===== config.mk =====
export PLATFORM = ihp-sg13g2
export DESIGN_NAME = fir_mac_controller
export DESIGN_NICKNAME = d
export VERILOG_FILES = /design/src/rtl/fir_mac_controller.sv
export SDC_FILE = /design/constraint.sdc
export NUM_CORES = 1
export LEC_CHECK = 0
export BUFFER_PORTS_ARGS = -buffer_cell sg13g2_buf_2
export CORE_MARGIN = 22
export CORE_UTILIZATION = 30
export DETAILED_ROUTE_END_ITERATION = 8
export GPL_TIMING_DRIVEN = 0
export PLACE_DENSITY = 0.52
export REMOVE_ABC_BUFFERS = 1
export SYNTH_ARGS = -nofsm -noshare
export SYNTH_HDL_FRONTEND = slang
export SYNTH_SLANG_ARGS = --single-unit
export TNS_END_PERCENT = 30

===== constraint.sdc =====
create_clock -name clk -period 1.1 [get_ports clk]
set_clock_uncertainty 0.15 [all_clocks]
set_input_delay 0.11 -clock clk [delete_from_list [all_inputs] [get_ports clk]]
set_output_delay 0.11 -clock clk [all_outputs]
set_load 0.01 [all_outputs]

===== src/rtl/fir_mac_controller.sv =====
// Sequencer for a serial single-MAC FIR: accepts a sample, writes it to the circular
// buffer, walks all taps newest-first, then holds output_valid until the result is taken.
module fir_mac_controller #(
  parameter int LUT_size = 64,
  localparam int adr_width = $clog2(LUT_size)
) (
  input  logic                 clk,
  input  logic                 rst,
  input  logic                 input_valid,
  output logic                 input_ready,
  output logic                 sample_wr_en,
  output logic [adr_width-1:0] sample_wr_adr,
  output logic [adr_width-1:0] sample_adr,
  output logic [adr_width-1:0] coef_adr,
  output logic                 acc_clear,
  output logic                 acc_en,
  output logic                 output_valid,
  input  logic                 output_ready
);

  typedef enum logic [1:0] {IDLE, CALC, DONE} state_t;

  localparam logic [adr_width-1:0] LAST = adr_width'(LUT_size - 1);
  localparam logic [adr_width-1:0] ONE  = adr_width'(1);

  state_t               state, state_next;
  logic [adr_width-1:0] wptr, wptr_next;
  logic [adr_width-1:0] tap, tap_next;

  always_ff @(posedge clk) begin
    if (rst) begin
      state <= IDLE;
      wptr  <= '0;
      tap   <= '0;
    end else begin
      state <= state_next;
      wptr  <= wptr_next;
      tap   <= tap_next;
    end
  end

  always_comb begin
    state_next    = state;
    wptr_next     = wptr;
    tap_next      = tap;
    input_ready   = 1'b0;
    sample_wr_en  = 1'b0;
    sample_wr_adr = wptr;
    sample_adr    = '0;
    coef_adr      = '0;
    acc_clear     = 1'b0;
    acc_en        = 1'b0;
    output_valid  = 1'b0;

    unique case (state)
      IDLE: begin
        input_ready = 1'b1;
        if (input_valid) begin
          sample_wr_en = 1'b1;
          acc_clear    = 1'b1;
          tap_next     = '0;
          state_next   = CALC;
        end
      end
      CALC: begin
        acc_en   = 1'b1;
        coef_adr = tap;
        // Explicit wrap so non-power-of-2 depths never address past LUT_size-1;
        // the sum stays below LUT_size, so modulo-2^adr_width overflow cancels out.
        sample_adr = (wptr >= tap) ? wptr - tap : wptr + (LAST - tap) + ONE;
        if (tap == LAST) begin
          tap_next   = '0;
          state_next = DONE;
        end else begin
          tap_next = tap + ONE;
        end
      end
      DONE: begin
        output_valid = 1'b1;
        if (output_ready) begin
          wptr_next  = (wptr == LAST) ? '0 : wptr + ONE;
          state_next = IDLE;
        end
      end
      default: state_next = IDLE;
    endcase
  end

endmodule


# Word level (Yosys, flattened, before mapping)
# Cells that the tools add are included.
[totals]
ff_bits = 14
in_bits = 4
output_inout_bits = 23
elab_cells = 38
[classes]
n_addsub = 6
order_cmp = 1
eq_ne = 7
n_mux = 16
reduce_logical = 5
[ops]
columns = ["operator", "count"]
rows = [
  ["$mux 6", 6],
  ["$add 6x1->6 const B", 3],
  ["$eq 6x6->1 const B", 2],
  ["$pmux 6 s2", 1],
  ["$add 6x6->6", 1],
  ["$ge 6x6->1", 1],
  ["$mux 2", 3],
  ["$ne 2x2->1 const B", 3],
  ["$pmux 2 s3", 1],
  ["$sub 6x6->6", 1],
  ["$sub 6x6->6 const A", 1],
  ["$mux 1", 5],
  ["$reduce_and 2->1", 2],
  ["$reduce_and 3->1", 1],
  ["$eq 2x1->1 const B", 1],
  ["$eq 2x2->1 const B", 1],
  ["$logic_not 2->1", 1],
  ["$reduce_bool 2->1", 1],
]

# Longest topological paths before layout
# Gate-level depths: netlist of run 1.
[logic_depth]
ltp_word = 5
depth_mapped = 7
mapped_depth_nobuf = 6

# Worst setup path after synthesis of run 1
# OpenSTA, ideal clock, no wires.
[synth_timing]
path_kind = "reg-to-output"
from = "register wptr[0] (netlist: sample_wr_adr[0])"
to = "output sample_adr[5]"
t_arrival_ns = 0.982
path_slack_ns = -0.142
stages_incl_launch_ff = 7
n_path_buf = 0
path_cell_list = "dfrbpq_1 -> nand2b_2 -> a221oi_1 -> nor3_2 -> nor3_1 -> nor3_1 -> mux2_1"
[synth_via]
elab_chain_cells = 4
elab_cells_between_ends = 6
cone_classes = "3 x add/sub; 1 x order compare; 2 x mux"
[synth_lines]
columns = ["item", "line_no", "rtl"]
rows = [
  ["from (decl)", "27", "logic [adr_width-1:0] wptr, wptr_next;"],
  ["from (signal assigned)", "37", "wptr <= wptr_next;"],
  ["$add 6x6->6", "70", "sample_adr = (wptr >= tap) ? wptr - tap : wptr + (LAST - tap) + ONE;"],
  ["$add 6x1->6", "70", ""],
  ["$mux 6 (*)", "70", ""],
  ["$mux 6 (*)", "55", "unique case (state)"],
  ["to (decl)", "13", "output logic [adr_width-1:0] sample_adr,"],
]
# Every way passes the cells marked *; elsewhere a longest branch is shown, timed or not.

# Worst setup path in the final report of run 1
[layout_timing]
from = "register tap[1]"
to = "output sample_adr[5]"
[layout_via]
elab_chain_cells = 5
elab_cells_between_ends = 7
cone_classes = "4 x add/sub; 1 x order compare; 2 x mux"
[layout_lines]
columns = ["item", "line_no", "rtl"]
rows = [
  ["from (decl)", "28", "logic [adr_width-1:0] tap, tap_next;"],
  ["from (signal assigned)", "38", "tap <= tap_next;"],
  ["$sub 6x6->6", "70", ""],
  ["$add 6x6->6", "70", ""],
  ["$add 6x1->6", "70", ""],
  ["$mux 6 (*)", "70", ""],
  ["$mux 6 (*)", "55", ""],
]
# Marked as above.

==> results of run 1 <==
-- cell usage after synthesis (all sizes together) (4+ instances only) --
master | n | area [um2]
o21ai | 7 | 63.5
buf | 5 | 90.7
inv | 9 | 49.0
xnor2 | 8 | 116
and2 | 5 | 45.4
nor3 | 8 | 79.8
xor2 | 4 | 58.1
nor2 | 27 | 196
dfrbpq | 14 | 686
a21oi | 5 | 45.4
nand2 | 8 | 61.7
a22oi | 6 | 65.1
-- worst register-to-register path, stage by stage (launching register included) --
cell	delay [ns]
dfrbpq_2	0.22
buf_1	0.09
nand3_1	0.08
buf_4	0.10
nor3_2	0.13
mux2_1	0.19
a22oi_1	0.09
nor2_1	0.05
-- per-layer routing --
metal	up-vias	share of wire (%)	global-route usage, %
Metal1	550	-	-
Metal2	448	57	11.4
Metal3	24	40	5.58
Metal4	0	2.9	0
Metal5	-	0	0
-- power groups by stage --
stage	sequential (mW)	clock, mW	combinational, mW
2_1_floorplan	0.708	0	0.0493
3_3_place_gp	0.710	0	0.0824
3_5_place_dp	0.706	0	0.0926
4_1_cts	0.696	0.218	0.125
5_1_grt	0.697	0.231	0.160
6_report	0.698	0.212	0.146
-- flip-flops by register name, indices dropped and copies added (netlist names) --
register       count
tap                6
sample_wr_adr      6
state              2
-- logic make-up after synthesis --
logic type / after synthesis / synth area share [%]
simple gates: 62 / 29.9
compound gates: 21 / 11.9
flops: 14 / 38.2
buf+inv: 14 / 7.79
xor+xnor: 12 / 9.71
mux: 2 / 2.02
other cells: 1 / 0.405
-- timing repair --
action | 4_1_cts | 5_1_grt
hold buffers | 0 | 0
gates cloned | 0 | 0
endpoints found under the setup margin | 26 | 27
pin swaps | 11 | 14
resized for setup | 31 | 19
setup buffers | 19 | 6
-- area by class of cell --
class	count	area, um2	share of cell area (%)
multi-input combinational	97	1030	40.4
tie	14	102	3.98
timing repair buffer	57	613	24.0
sequential	14	697	27.3
inverter	9	65.3	2.56
clock buffer	3	43.5	1.71
-- worst paths after layout --
check	startpoint	endpoint	slack, ns	cells past startpoint
setup reg to reg	tap[1]	tap[5]	-0.12	7
hold reg to reg	sample_wr_adr[5]	sample_wr_adr[5]	0.22	2
hold / removal	output_ready	sample_wr_adr[0]	0.03	4
setup / recovery	tap[1]	sample_adr[5]	-0.38	7
==> results.yml, run 1 <==
cells_and_area:
  final-instance-count-excl-fill: 194
  drive_gt1_share_pct: 37.6
  finalInstanceArea_um2: 2550
  fillerInstances: 386
  mostFrequentLayoutCells: "30 x buf_2, 19 x nor2_1, 17 x buf_1, 14 x tiehi"
  nets: 200
  utilization_pct: 43.9
  diodes: 0
  layout_commonest_cell: "buf_2"
  area_growth_pct: 42.2
status:
  status: "finished with violations"
  violations: "setup timing"
place:
  detailed_place_hpwl_mm: 3.00
  placed_area_um2: 2080
  dp_slack_ns: -0.299
  placedCellCount: 166
  numPortBuffers: 26
  gp_congestion: 0.497
timing:
  fin_ws_ns: -0.383
  setup_viol: 22
  drv_fanout: 0
  fin_tns_setup_ns: -2.08
  rsz0062_at_grt: "yes"
  slew_viol_final: 0
  fmax_mhz: 674
  post-route-min-period_ns: 1.48
  min_period_over_period_pct: 135
  worst_slew_pin_slew_ns: 0.340
  slew_headroom_pct: 86.4
  hold_viol: 0
  hold_ws_ns: 0.0289
worst_setup_path:
  crit_slowest_cell: "dfrbpq_2"
  crit_path_frequent_cell: "nor3_2"
  max_stage_delay_ns: 0.21
  crit_buf_inv: 2
  critPathMaxFanout: 5
  required_ns: 0.84
  cp.arrival_ns: 1.22
  worstSetupEndpointType: "output port"
  crit_chain: "inv_2 > a221oi_1 > nor3_2 > o21ai_1 > nor3_2 > mux2_1 > buf_2"
  path_class: "reg -> out"
  crit_family: "simple AND/OR/NAND/NOR gates"
  startpoint_type: "flop"
power:
  netSwitchingFraction_pct: 17.6
  p_int_mw: 0.871
  clkPwrFrac_pct: 20.1
  power_frac_seq_pct: 66.0
  vdd_drop_max_uv: 4770
  power.density_nw_per_um2: 414
  switchingPower_mw: 0.186
  comb_power_share_pct: 13.9
  total_power_mw: 1.06
  p_leak_nw: 215
die:
  tap_cells: 0
  fp.dieH_um: 121
  io_pins: 27
  rows: 20
  core_area_um2: 5810
  dieArea_um2: 14700
  die_width_um: 121
  start_util_pct: 30.9
drt:
  viasPerCell: 5.27
  wl_per_cell_um: 21.3
  vias: 1022
  drcViolationCount: 0
  metal3_length_mm: 1.66
  wl_metal4_um: 121
  ant_nets: 0
  first_pass_iters: 4
  metal2_length_mm: 2.36
  drt-total-wl_mm: 4.14
  drtIter0Drc: 51
yosys:
  syn_inst: 126
  seq_area_frac_synth_pct: 38.2
  netlist_area_um2: 1790
  syn_avg_cell_area_um2: 14.2
  ys.flop_type: "dfrbpq_1"
  yosysWarnings: 1
  synth-seq-cells: 14
  post_synth_num_cell_types: 30
clock_tree:
  clk_latency_ns: 0.18
  cts_sinks: 14
  cts.path.max_buffers: 2
  cts_htree_levels: 1
  cts_buffers: 3
  tritoncts: "built"
  cts.clk_slew.worst_paths_ns: 0.05
  ctsRootBufferMaster: "buf_4"
global_routing:
  grt.total_usage_pct: 4.05
  grt_pass1_wl_mm: 6.42
  grt_max_degree: 9
  antenna_found_initial: 0
  grt.overflow.total: 0
  first_global_vias: 1034
worst_hold_path:
  hold_class: "in -> reg"
flow_run:
  drv_cap: 0
(Power assumes the default switching activity.)
==> inputs of run 2 (changes only) <==
CELL_PAD_IN_SITES_DETAIL_PLACEMENT = 1   (was unset)
CELL_PAD_IN_SITES_GLOBAL_PLACEMENT = 1   (was unset)
PLACE_DENSITY = 0.65   (was 0.52)
==> run 2 against run 1 <==
Against the previous run:
- the flow still finishes with violations (setup timing)
- die area stayed put
- sequential cell count unchanged
- sequential power hardly changed
- critical path depth unchanged
- combinational power down 22%
- cell count shrank 6.2%
- routed wire length increased by 4.7%
- register-to-register slack lost 0.08 ns
- clock-buffer cell count stayed put
- via count decreased by 7.8%
- critical path type unchanged
- largest cell class unchanged
- largest power group unchanged
==> results.yml, run 2 (synthesis gave the netlist of run 1 again) <==
status:
  status: "finished with violations"
  violations: "setup timing"
drt:
  drt-total-wl_mm: 4.34
  viasPerCell: 5.18
  drcViolationCount: 0
  ant_nets: 0
  first_pass_iters: 4
  vias: 942
  wl_per_cell_um: 23.8
  drtIter0Drc: 56
cells_and_area:
  drive_gt1_share_pct: 30.2
  utilization_pct: 40.2
  final-instance-count-excl-fill: 182
  diodes: 0
  finalInstanceArea_um2: 2340
  mostFrequentLayoutCells: "28 x buf_2, 26 x nor2_1, 14 x tiehi, 12 x buf_1"
  fillerInstances: 448
  layout_commonest_cell: "buf_2"
  nets: 188
  area_growth_pct: 30.1
worst_hold_path:
  hold_class: "in -> reg"
  worstHoldPathCells: 4
worst_setup_path:
  crit_path_frequent_cell: "nor3_2"
  reg2reg_depth: 6
  critPathMaxFanout: 5
  crit_cells: 7
  crit_buf_inv: 1
  startpoint_type: "flop"
  crit_slowest_cell: "dfrbpq_2"
  path_class: "reg -> out"
  cp.arrival_ns: 1.20
  required_ns: 0.84
  worstSetupEndpointType: "output port"
  crit_family: "simple AND/OR/NAND/NOR gates"
  crit_chain: "nand2b_2 > a221oi_1 > nor3_2 > nor3_2 > nor3_2 > mux2_1 > buf_2"
  max_stage_delay_ns: 0.21
  r2r_slack_ns: -0.20
die:
  rows: 20
  dieArea_um2: 14700
  tap_cells: 0
  die_width_um: 121
  start_util_pct: 30.9
  fp.dieH_um: 121
  core_area_um2: 5810
  io_pins: 27
timing:
  rsz0062_at_grt: "yes"
  setup_viol: 18
  fmax_mhz: 685
  min_period_over_period_pct: 133
  worst_slew_pin_slew_ns: 0.381
  hold_ws_ns: 0.0334
  fin_ws_ns: -0.361
  drv_fanout: 0
  post-route-min-period_ns: 1.46
  slew_headroom_pct: 84.8
  slew_viol_final: 0
  hold_viol: 0
power:
  p_int_mw: 0.848
  switchingPower_mw: 0.169
  comb_power_share_pct: 11.3
  p_leak_nw: 207
  clkPwrFrac_pct: 20.0
  power_frac_seq_pct: 68.8
  netSwitchingFraction_pct: 16.6
  power.density_nw_per_um2: 436
  vdd_drop_max_uv: 1600
global_routing:
  grt.total_usage_pct: 4.16
  grt_pass1_wl_mm: 6.55
  grt_max_degree: 9
  grt.overflow.total: 0
  antenna_found_initial: 0
  first_global_vias: 998
clock_tree:
  cts_sinks: 14
  clk_latency_ns: 0.18
  ctsRootBufferMaster: "buf_4"
  cts_buffers: 3
  ctsHoldBuffers: 0
  cts.path.max_buffers: 2
  tritoncts: "built"
  cts_htree_levels: 1
  cts.clk_slew.worst_paths_ns: 0.05
place:
  gp_congestion: 0.518
  numPortBuffers: 26
  placed_area_um2: 2080
  dp_slack_ns: -0.316
  placedCellCount: 166
  detailed_place_hpwl_mm: 3.33
flow_run:
  drv_cap: 0
## run 2: changes by cell type in the layout (fill, tap and decap cells not counted), sizes merged
cell  before  now
buf       60   48
## run 2: what timing repair did
action | in CTS | in global routing
setup endpoints to repair | 25 | 27
resized for setup | 21 | 6
pin swaps | 8 | 7
setup buffers | 11 | 3
## run 2: final timing paths
path,start,end
worst min register to register,sample_wr_adr[5],sample_wr_adr[5]
worst max-delay path,sample_wr_adr[0],sample_adr[5]
worst max register to register,state[1],sample_wr_adr[5]
worst min-delay path,output_ready,state[1]
## run 2: stage by stage
| stage | setup TNS [ns] | power [mW] |
|---|---|---|
| after CTS | -2.20 | 1.03 |
| final | -2.14 | 1.02 |
| after floorplan | -0.502 | 0.758 |
| after global routing | -4.20 | 1.06 |
| after global placement | -2.17 | 0.791 |
| after detailed placement | -2.59 | 0.801 |
## run 2: routing by layer
layer   routed length (um)  global-route usage, %  up-vias  part of all wire, %
Metal1                   -                      -      527                    -
Metal2                2530                   11.4      412                   58
Metal3                1790                   5.93        3                   41
Metal4                  18                      0        0                 0.42
Metal5                   0                      0        -                    0
## run 2: worst min-delay path, delay by kind of cell
| family | cells | cell delay, ns |
|---|---|---|
| compound gates | 1 | 0.08 |
| buf+inv | 2 | 0.10 |
| simple gates | 1 | 0.04 |
## run 2: layout make-up
class	count	area, um2	area share (%)
clock buffer	3	43.5	1.86
inverter	9	52.6	2.25
multi-input combinational	97	991	42.4
sequential	14	697	29.8
tie	14	102	4.35
timing repair buffer	45	450	19.3
## run 2: power by group through the flow
| stage | clock network (mW) | logic [mW] | registers (mW) |
|---|---|---|---|
| after global placement | 0 | 0.0811 | 0.710 |
| after detailed placement | 0 | 0.0953 | 0.705 |
| after CTS | 0.220 | 0.108 | 0.698 |
| after floorplan | 0 | 0.0493 | 0.708 |
| after global routing | 0.233 | 0.127 | 0.698 |
| final | 0.203 | 0.114 | 0.699 |
